==> config.mk <==
export PLATFORM = asap7
export DESIGN_NAME = edge_request_arbiter
export DESIGN_NICKNAME = d
export VERILOG_FILES = /design/src/rtl/edge_request_arbiter.sv
export SDC_FILE = /design/constraint.sdc
export NUM_CORES = 1
export LEC_CHECK = 0
export BUFFER_PORTS_ARGS = -buffer_cell BUFx2_ASAP7_75t_R
export CORE_AREA = 1.2 1.2 7 11.4
export CORNER = TC
export DETAILED_ROUTE_END_ITERATION = 10
export DIE_AREA = 0 0 8.2 12.6
export PLACE_DENSITY = 0.57
export SLEW_MARGIN = 40
export SYNTH_ARGS = -nofsm -noshare
export SYNTH_HDL_FRONTEND = slang
export SYNTH_SLANG_ARGS = --single-unit
==> constraint.sdc <==
# times in ps, capacitances in fF
create_clock -name CLOCK -period 330 [get_ports CLOCK]
set_clock_uncertainty 5 [all_clocks]
set_input_delay 33 -clock CLOCK [delete_from_list [all_inputs] [get_ports CLOCK]]
set_output_delay 33 -clock CLOCK [all_outputs]
set_load 5 [all_outputs]
==> src/rtl/edge_request_arbiter.sv <==
// Round-robin arbiter that turns rising edges on N_REQ request lines into
// fixed-length strobes on one shared channel, with a guard gap after each strobe.
module edge_request_arbiter #(
   parameter int N_REQ     = 4,
   parameter int ID_W      = 2,
   parameter int PULSE_LEN = 4,
   parameter int GAP_LEN   = 2
) (
   input  logic             CLOCK,
   input  logic             RESET,
   input  logic [N_REQ-1:0] REQ_LEVEL,
   input  logic             READY,
   output logic             STROBE,
   output logic [N_REQ-1:0] GRANT_ONEHOT,
   output logic [ID_W-1:0]  GRANT_ID,
   output logic [N_REQ-1:0] PENDING,
   output logic [N_REQ-1:0] OVERRUN
);

   localparam int CNT_MAX = (PULSE_LEN > GAP_LEN) ? PULSE_LEN : GAP_LEN;
   localparam int CNT_W   = (CNT_MAX > 1) ? $clog2(CNT_MAX) : 1;
   localparam int SUM_W   = ID_W + 1;

   typedef enum logic [1:0] {S_IDLE, S_STROBE, S_GAP} state_t;

   state_t           state;
   logic [CNT_W-1:0] cnt;
   logic [ID_W-1:0]  rr_ptr;
   logic [N_REQ-1:0] prev_level;
   logic [N_REQ-1:0] req_edge;
   logic [N_REQ-1:0] grant_clear;
   logic [N_REQ-1:0] winner_onehot;
   logic [ID_W-1:0]  winner;
   logic [ID_W-1:0]  scan_idx;
   logic [SUM_W-1:0] scan_sum;
   logic             win_valid;
   logic             do_grant;

   assign req_edge = ~prev_level & REQ_LEVEL;

   // Scan from the round-robin pointer, wrapping at N_REQ, for the first pending line.
   // NOTE: every variable gets a default before the loop so no latch is inferred.
   always_comb begin
      win_valid = 1'b0;
      winner    = '0;
      scan_sum  = '0;
      scan_idx  = '0;
      for (int k = 0; k < N_REQ; k++) begin
         scan_sum = {1'b0, rr_ptr} + SUM_W'(k);
         if (scan_sum >= SUM_W'(N_REQ))
            scan_sum = scan_sum - SUM_W'(N_REQ);
         scan_idx = scan_sum[ID_W-1:0];
         if (!win_valid && PENDING[scan_idx]) begin
            win_valid = 1'b1;
            winner    = scan_idx;
         end
      end
   end

   assign winner_onehot = N_REQ'(1) << winner;
   assign do_grant      = (state == S_IDLE) && READY && win_valid;
   assign grant_clear   = do_grant ? winner_onehot : '0;

   // History resets to all ones so a line already high at reset release is not an edge.
   // NOTE: sequential state uses non-blocking assignments only.
   always_ff @(posedge CLOCK or negedge RESET) begin
      if (!RESET) begin
         prev_level <= '1;
         PENDING    <= '0;
         OVERRUN    <= '0;
      end else begin
         prev_level <= REQ_LEVEL;
         PENDING    <= (PENDING & ~grant_clear) | req_edge;
         OVERRUN    <= req_edge & PENDING & ~grant_clear;
      end
   end

   always_ff @(posedge CLOCK or negedge RESET) begin
      if (!RESET) begin
         state        <= S_IDLE;
         cnt          <= '0;
         rr_ptr       <= '0;
         STROBE       <= 1'b0;
         GRANT_ONEHOT <= '0;
         GRANT_ID     <= '0;
      end else begin
         case (state)
            S_IDLE: begin
               if (do_grant) begin
                  state        <= S_STROBE;
                  cnt          <= CNT_W'(PULSE_LEN - 1);
                  STROBE       <= 1'b1;
                  GRANT_ONEHOT <= winner_onehot;
                  GRANT_ID     <= winner;
                  rr_ptr       <= (winner == ID_W'(N_REQ - 1)) ? '0 : winner + 1'b1;
               end
            end
            S_STROBE: begin
               if (cnt != '0) begin
                  cnt <= cnt - 1'b1;
               end else begin
                  STROBE <= 1'b0;
                  if (GAP_LEN > 0) begin
                     state <= S_GAP;
                     cnt   <= CNT_W'(GAP_LEN - 1);
                  end else begin
                     state        <= S_IDLE;
                     GRANT_ONEHOT <= '0;
                  end
               end
            end
            S_GAP: begin
               if (cnt != '0) begin
                  cnt <= cnt - 1'b1;
               end else begin
                  state        <= S_IDLE;
                  GRANT_ONEHOT <= '0;
               end
            end
            default: state <= S_IDLE;
         endcase
      end
   end

endmodule

==> results of run 1 <==
placed cells by master (no fill, tap or decap), drive strengths merged, types with 4 or more instances in the layout:
cell	instances
AND4	5
AO21	10
AO22	5
AO32	4
BUF	34
DFFASRHQN	25
INV	20
NAND2	4
OR3	5
TIEHI	25
cell families after synthesis:
family | synth area share
flops | 0.5727
compound gates | 0.2291
other cells | 0.002643
simple gates | 0.1304
buf+inv | 0.06520
stage by stage:
step	power, mW	utilization	std cells	hold WS, ps
2_1_floorplan	0.3159	-	128	1.332
3_3_place_gp	0.3554	0.3695	221	35.79
3_5_place_dp	0.3581	0.3695	221	35.95
4_1_cts	0.4075	0.3883	234	2.670
5_1_grt	0.4204	0.3883	234	0.7487
6_report	0.4043	0.3883	234	1.950
report_power, final:
group	total (mW)	leakage [nW]	switching (mW)	internal [mW]
clock	0.0490	0.512	0.0269	0.0221
combinational	0.197	7.92	0.115	0.0826
sequential	0.158	4.41	0.0340	0.124
Yosys cell counts:
master,count
AND2x2,1
AND3x1,3
AND4x1,3
AND4x2,2
AO21x1,10
AO221x1,1
AO22x1,5
AO32x1,4
AOI21x1,3
AOI22x1,1
BUFx2,1
BUFx3,1
DFFASRHQNx1,25
INVx1,17
INVx2,3
NAND2x1,3
NAND2x2,1
NOR2x1,1
NOR3x1,1
OA211x2,3
OA21x2,3
OA22x2,1
OAI21x1,3
OR2x2,2
OR3x1,5
TIEHIx1,1
path summary, 6_finish.rpt:
check,endpoint,slack (ps)
worst max-delay path,GRANT_ONEHOT[3],49
max in group asynchronous,prev_level[2],254
worst max register to register,GRANT_ONEHOT[3],49
worst min register to register,STROBE,51
worst min-delay path,STROBE,2
min in group CLOCK,OVERRUN[3],4
worst reg2reg max path: cells and delay by family (launching register included):
family | cells | stage delay [ps]
compound gates | 1 | 42
flops | 1 | 86
simple gates | 3 | 151
routing by layer:
layer | GRT usage | vias up | routed length, um
M7 | 0 | - | 0
M6 | 0 | 0 | 0
M5 | 0.01690 | 0 | 13
M4 | 0.01156 | 16 | 27
M3 | 0.09282 | 71 | 188
M2 | 0.07218 | 656 | 97
M1 | - | 448 | -
area by class of cell:
class,count,area [um^2],share of cell area
Inverter,20,0.9185,0.04137
Tap cell,74,2.158,0.09718
Tie cell,25,1.094,0.04925
Multi-Input combinational cell,56,5.949,0.2679
Sequential cell,25,9.477,0.4268
Timing Repair Buffer,30,2.187,0.09849
Clock buffer,4,0.4228,0.01904
flip-flops by register name, summed over array words and instances, names as in the netlist:
signal        flops
STROBE            1
GRANT_ONEHOT      4
prev_level        4
OVERRUN           4
GRANT_ID          2
state             2
PENDING           4
cnt               2
rr_ptr            2
==> results.yml, run 1 <==
drt:
  avgRoutedWirePerCell_um: 1.393
  dr.pass1.iters: 3
  antenna_left: 0
  vias_per_cell: 5.090
  routed-via-count: 1191
  drc: 0
  wl_um: 326
  drtIter0Drc: 37
synthesis:
  synthCells: 104
  synth_top_area_share: 0.5727
  syn_area_per_cell_um2: 0.1591
  synth-seq-cells: 25
  yosysTopAreaCell: "DFFASRHQNx1"
  synthesis.area_um2: 16.55
  yosysSeqAreaShare: 0.5727
  ys_types: 26
  yosys-top-cells-area: "DFFASRHQNx1 57%, AO21x1 5.3%, INVx1 4.5%"
  synth_warnings: 1
sta:
  fin_crit_ps: 280.6
  finalHoldViolCount: 0
  slew_headroom: 0.6342
  tightest_slew_ps: 117.0
  drv_slew: 0
  setup_tns_ps: 0
  fmax_ghz: 3.564
  finalCritPeriodShare: 0.8503
  rsz0062_at_grt: "false"
  setup_ws_ps: 49.39
  setup_violations: 0
pwr:
  leakage_nw: 12.84
  cellPowerDensity_nw_per_um2: 18210
  vdd_drop_max_mv: 5.727
floorplan:
  core_um2: 57.18
  initial_core_util: 0.2894
  dieArea_um2: 103.3
  die_x_um: 8.200
  rows: 37
  die_y_um: 12.60
  ios: 22
place:
  place.gp.congestion: 0.4697
  dpl-instance-area_um2: 21.13
  port_buffers: 21
  detailedPlace.worstSlack_ps: 51.52
  dp_hpwl_um: 261
clock_network:
  cts_made_buffers: 3
  clock-sinks: 25
  cts_root_buf: "BUFx2"
  postCtsSetupRepairBufs: 0
  htreeDepth: 1
  cts_buffer_depth: 2
  clkTransAtPathRegs_ps: 44
  ctsHoldBuffers: 9
  clk_latency_ps: 51
  cts_tree: "done"
  cts_resized: 0
grt:
  track_usage: 0.04013
  grt_pass1_wl_um: 536
  grt_max_degree: 26
  grt_pass1_vias: 1192
  grt-ovfl-total: 0
critical_path:
  cp.required_ps: 379
  cp-end-kind: "flip-flop"
  cp_num_cells: 4
  criticalPathCategory: "reg -> reg"
  crit_fanout: 13
  critPathLaunchType: "flip-flop"
  crit_slowest_cell: "DFFASRHQNx1"
  max_stage_delay_ps: 86
  regToRegStartpoint: "PENDING[3]"
  r2r_cells: 4
  crit_chain: "AND4x2 -> OR3x1 -> NOR2x1 -> AO32x1"
  cpLargestDelayFamily: "simple AND/OR/NAND/NOR gates"
  worstPathArrival_ps: 329
  crit_start: "PENDING[3]"
  timing.critical_path.buf_inv: 0
run:
  maxCapViolations: 0
layout:
  insertedDiodeCount: 0
  fin_area_um2: 22.21
  drive_above_1_share: 0.3125
  area_growth_syn_to_layout_pct: 34.19
  nets: 168
  fillCellCount: 299
outcome:
  outcome: "complete, no violations"
min_path:
  hp-class: "in -> async"
Note: power is estimated with default switching activity, not from simulation.
==> run 2: changes to the inputs <==
--- a/config.mk
+++ b/config.mk
@@ -5,11 +5,12 @@
 export SDC_FILE = /design/constraint.sdc
 export NUM_CORES = 1
 export LEC_CHECK = 0
+export ABC_AREA = 1
 export BUFFER_PORTS_ARGS = -buffer_cell BUFx2_ASAP7_75t_R
-export CORE_AREA = 1.2 1.2 7 11.4
+export CORE_AREA = 1.2 1.2 7.9 12.9
 export CORNER = TC
 export DETAILED_ROUTE_END_ITERATION = 10
-export DIE_AREA = 0 0 8.2 12.6
+export DIE_AREA = 0 0 9.1 14.1
 export PLACE_DENSITY = 0.57
 export SLEW_MARGIN = 40
 export SYNTH_ARGS = -nofsm -noshare
==> run 2 against run 1 <==
- final cell count is 36% higher
- critical path depth rose by 8
- clock power up 15%
- largest power group unchanged
- synthesized cell count rose by 56%
- worst hold slack worse by 0.52 ps
- non-clock buffer count rose by 16
- flip-flop and latch count stayed put
- via count grew 26%
==> results.yml, run 2 <==
sta:
  setup_ws_ps: 5.889
  holdWs_ps: 1.429
  setup_violations: 0
  fin_crit_ps: 324.1
  finalCritPeriodShare: 0.9822
  fmax_ghz: 3.085
  rsz0062_at_grt: "true"
  finalHoldViolCount: 0
  drv_slew: 0
  slew_headroom: 0.6261
  tightest_slew_ps: 119.7
drt:
  antenna_left: 0
  wl_um: 426
  dr.pass1.iters: 2
  vias_per_cell: 4.720
  routed-via-count: 1501
  drtIter0Drc: 16
  avgRoutedWirePerCell_um: 1.340
  drc: 0
synthesis:
  synth_warnings: 1
  synthesis.area_um2: 22.28
  syn_area_per_cell_um2: 0.1375
  synth_top_area_share: 0.4254
  ys_types: 24
  yosys-top-cells-area: "DFFASRHQNx1 43%, NAND2x1 9.8%, NOR2x1 8.6%"
  yosys-top-cells-count: "27 x INVx1, 25 x DFFASRHQNx1, 25 x NAND2x1"
  yosysTopAreaCell: "DFFASRHQNx1"
  yosysSeqAreaShare: 0.4254
  synth-seq-cells: 25
  synthArstFlopShare: 1.000
  ys_dominant_reg_cell: "DFFASRHQNx1"
  synthCells: 162
  yosysMostFrequentCell: "INVx1"
pwr:
  cellPowerDensity_nw_per_um2: 23630
  vdd_drop_max_mv: 4.317
  leakage_nw: 19.46
  power.total_mw: 0.7121
layout:
  layout_commonest_cell: "BUFx2"
  nets: 242
  most-common-layout-cells: "30 x BUFx2, 27 x INVx1, 25 x DFFASRHQNx1, 25 x TIEHIx1, 25 x NAND2x1"
  insertedDiodeCount: 0
  drive_above_1_share: 0.3034
  area_growth_syn_to_layout_pct: 35.28
clock_network:
  clkTransAtPathRegs_ps: 26
  htreeDepth: 1
  cts_root_buf: "BUFx4"
  clock-sinks: 25
  cts_buffer_depth: 2
  cts_tree: "done"
  clk_latency_ps: 54
  cts_made_buffers: 3
outcome:
  outcome: "complete, no violations"
critical_path:
  crit_fanout: 7
  critPathLaunchType: "flip-flop"
  worstPathArrival_ps: 368
  criticalPathCategory: "reg -> reg"
  cp.required_ps: 374
  cp-end-kind: "flip-flop"
floorplan:
  initial_core_util: 0.2958
  die_x_um: 9.100
  ios: 22
  dieArea_um2: 128.3
  die_y_um: 14.10
  rows: 42
  core_um2: 75.32
place:
  dp_hpwl_um: 358.9
  port_buffers: 21
  detailedPlace.worstSlack_ps: 3.353
  place.gp.congestion: 0.4829
grt:
  grt_pass1_vias: 1486
  grt_pass1_wl_um: 691
  grt-ovfl-total: 0
  grt_max_degree: 26
  track_usage: 0.04421
run:
  maxCapViolations: 0
min_path:
  hp-class: "in -> async"
==> run 2: cell count changes after synthesis, sizes merged, moves of 4 or more <==
cell	previous run	this run
AOI21	3	11
AND2	1	6
AO22	5	0
AO32	4	0
NOR2	1	25
NAND2	4	28
AND4	5	0
OR3	5	1
NAND3	0	4
OAI21	3	14
INV	20	30
==> run 2: through the flow <==
stage,utilization,std cells,TNS [ps],cell area (um^2)
floorplan,-,186,0,23.46
global placement,0.3717,298,0,27.99
detailed placement,0.3717,298,0,27.99
CTS,0.3871,311,0,29.16
global route,0.4001,318,-15.70,30.14
finish,0.4001,318,0,30.14
==> run 2: worst max-delay path, stage by stage, from the launching register on <==
cell and delay, ps:
DFFASRHQNx1 63, BUFx6f 27, BUFx6f 21, NOR2x2 16, NOR2x2 17, NAND2x2 22, NOR2x2 19, NAND2x2 19
NOR2x1 19, INVx2 12, OAI21x1 28, NAND2x1 32, OAI21x1 15
==> run 2: what timing repair did <==
action,in CTS,in global routing
endpoints found under the hold margin,32,0
setup endpoints to repair,0,12
gates resized for setup,0,3
setup buffers,0,7
hold buffers,9,0
==> run 2: path summary, 6_finish.rpt <==
kind | to | cells after the start | slack [ps] | from
worst max-delay path | GRANT_ONEHOT[2] | 12 | 6 | rr_ptr[0]
max in group asynchronous | prev_level[3] | 2 | 256 | RESET
worst min-delay path | GRANT_ID[0] | 2 | 1 | RESET
min in group CLOCK | prev_level[1] | 3 | 7 | REQ_LEVEL[1]
worst max register to register | GRANT_ONEHOT[2] | 12 | 6 | rr_ptr[0]
worst min register to register | GRANT_ONEHOT[2] | 1 | 52 | GRANT_ONEHOT[2]
==> run 2: kinds of logic after synthesis <==
kind of cell	Yosys count	synth area share
simple gates	65	0.2873
compound gates	37	0.1924
buf+inv	32	0.07853
flops	25	0.4254
xor+xnor	2	0.01440
other cells	1	0.001963
==> run 2: cell type report <==
| cell class | count | area [um^2] |
|---|---|---|
| fillers | 417 | 45.18 |
| multi-input cells | 104 | 11.39 |
| flip-flops and latches | 25 | 9.477 |
| repair buffers | 46 | 3.820 |
| well taps | 84 | 2.449 |
| inverters | 30 | 1.400 |
| tie cells | 25 | 1.094 |
| clock buffers | 4 | 0.5103 |
==> run 2: per-layer routing <==
layer	vias to the layer above	global-route usage	wire length [um]
M1	618	-	-
M2	828	0.07679	137
M3	38	0.1053	254
M4	17	0.007958	18
M5	0	0.02110	17
M6	0	0	0
M7	-	0	0
==> run 2: power by group <==
part           switching (mW)  internal (mW)  total (mW)
clock                  0.0270         0.0292      0.0562
combinational           0.321          0.184       0.505
sequential             0.0260          0.125       0.151
==> run 3: changes to the inputs <==
--- a/config.mk
+++ b/config.mk
@@ -6,7 +6,7 @@
 export NUM_CORES = 1
 export LEC_CHECK = 0
 export ABC_AREA = 1
-export BUFFER_PORTS_ARGS = -buffer_cell BUFx2_ASAP7_75t_R
+export BUFFER_PORTS_ARGS = -buffer_cell BUFx4_ASAP7_75t_R
 export CORE_AREA = 1.2 1.2 7.9 12.9
 export CORNER = TC
 export DETAILED_ROUTE_END_ITERATION = 10
==> constraint.sdc (replaced) <==
# times in ps, capacitances in fF
create_clock -name CLOCK -period 330 [get_ports CLOCK]
set_clock_uncertainty 5 [all_clocks]
set_input_delay 49.5 -clock CLOCK [delete_from_list [all_inputs] [get_ports CLOCK]]
set_output_delay 49.5 -clock CLOCK [all_outputs]
set_load 5 [all_outputs]
==> run 3 against run 2 <==
- clock power about the same
- combinational power up 15%
- final cell count up 2.5%
- register-to-register slack better by 2 ps
- sequential share of layout area down 1.5 points
- core utilization up 2.0 points
- global-route usage about the same
- count of clock-buffer cells in the layout unchanged
- design area up 5.0%
- largest cell class unchanged
==> results.yml, run 3 (synthesis results as in run 2) <==
drt:
  routed-via-count: 1525
  dr.pass1.iters: 2
  vias_per_cell: 4.678
  antenna_left: 0
  drc: 0
  wl_um: 432
  drtIter0Drc: 13
  avgRoutedWirePerCell_um: 1.325
layout:
  multi_input_area_um2: 11.39
  layout_commonest_cell: "INVx1"
  fillCellCount: 412
  most-common-layout-cells: "27 x INVx1, 25 x DFFASRHQNx1, 25 x TIEHIx1, 25 x NAND2x1, 24 x BUFx4"
  insertedDiodeCount: 0
  area_growth_syn_to_layout_pct: 42.08
  fin_area_um2: 31.65
  drive_above_1_share: 0.3264
  nets: 250
  seqCellArea_um2: 9.477
  utilization: 0.4202
floorplan:
  core_um2: 75.32
  die_x_um: 9.100
  initial_core_util: 0.2958
  dieArea_um2: 128.3
  rows: 42
  die_y_um: 14.10
  ios: 22
critical_path:
  critPathLaunchType: "flip-flop"
  crit_start: "rr_ptr[0]"
  criticalPathCategory: "reg -> reg"
  cp-end-kind: "flip-flop"
  worstPathArrival_ps: 353
  regToRegStartpoint: "rr_ptr[0]"
  crit_fanout: 7
  cp.required_ps: 361
grt:
  grt-ovfl-total: 0
  track_usage: 0.04426
  grt_pass1_wl_um: 689
  grt_max_degree: 26
  grt_pass1_vias: 1428
place:
  dp_hpwl_um: 355.3
  detailedPlace.worstSlack_ps: -1.906
  place.gp.congestion: 0.4738
  port_buffers: 21
  dpl-instance-area_um2: 28.61
sta:
  finalHoldViolCount: 0
  setup_ws_ps: 7.459
  setup_tns_ps: 0
  tightest_slew_ps: 69.65
  rsz0062_at_grt: "true"
  setup_violations: 0
  slew_headroom: 0.7823
  holdWs_ps: 7.488
  drv_slew: 0
  fmax_ghz: 3.100
  fin_crit_ps: 322.5
  finalCritPeriodShare: 0.9774
clock_network:
  clock-sinks: 25
  cts_buffer_depth: 2
  cts_root_buf: "BUFx4"
  cts_tree: "done"
  htreeDepth: 1
  clk_latency_ps: 54
  cts_made_buffers: 3
  clkTransAtPathRegs_ps: 26
pwr:
  leakage_nw: 22.19
  vdd_drop_max_mv: 4.127
  cellPowerDensity_nw_per_um2: 24940
run:
  maxCapViolations: 0
min_path:
  hp-class: "in -> async"
outcome:
  outcome: "complete, no violations"
## run 3: cell count changes in the layout (fill, tap and decap cells not counted)
cell and change:
BUFx3 +10, INVx4 -1, BUFx2 -25, BUFx4 +21, BUFx6f +2, INVx6 +1
## run 3: timing repair
action                                  4_1_cts  5_1_grt
setup buffers                                 1       18
pin swaps                                     2       19
gates resized for setup                       0        9
hold endpoints to repair                     25        0
endpoints found under the setup margin        2        8
hold buffers                                  5        0
## run 3: final cells by class
type	instances	share of cell area
flip-flops and latches	25	0.2994
inverters	30	0.04514
well taps	84	0.07738
tie cells	25	0.03455
repair buffers	54	0.1677
clock buffers	4	0.01612
multi-input cells	104	0.3597
## run 3: power by group
part | leakage (nW) | switching (mW) | internal, mW
clock network | 0.665 | 0.0270 | 0.0292
logic | 17.2 | 0.334 | 0.248
registers | 4.34 | 0.0258 | 0.125
## run 3: worst max-delay path: stages (launching register included)
cell	delay [ps]
DFFASRHQNx1	64
BUFx6f	28
BUFx6f	22
NOR2x2	15
NOR2x2	17
NAND2x2	22
NOR2x2	19
NAND2x2	21
NOR2x2	15
INVx2	9
OAI21x1	24
BUFx3	29
OAI22x1	12
## run 3: stage by stage
step                std cells  power (mW)
CTS                       308      0.6939
detailed placement        298      0.6291
floorplan                 186      0.5383
finish                    326      0.7895
global route              326      0.8235
global placement          298      0.6302
## run 3: layer usage
metal	vias up	global-route usage	wire, um
M1	633	-	-
M2	831	0.07906	139
M3	45	0.1017	255
M4	16	0.006963	15
M5	0	0.02468	21
M6	0	0	0
M7	-	0	0
## run 3: path summary, 6_finish.rpt
path                                   end  slack [ps]  depth (start not counted)
max reg2reg                GRANT_ONEHOT[1]           7                         12
min in group CLOCK           prev_level[1]          13                          2
min                            GRANT_ID[0]           7                          2
max in group asynchronous    prev_level[2]         263                          2
max                        GRANT_ONEHOT[1]           7                         12
min reg2reg                GRANT_ONEHOT[0]          52                          1
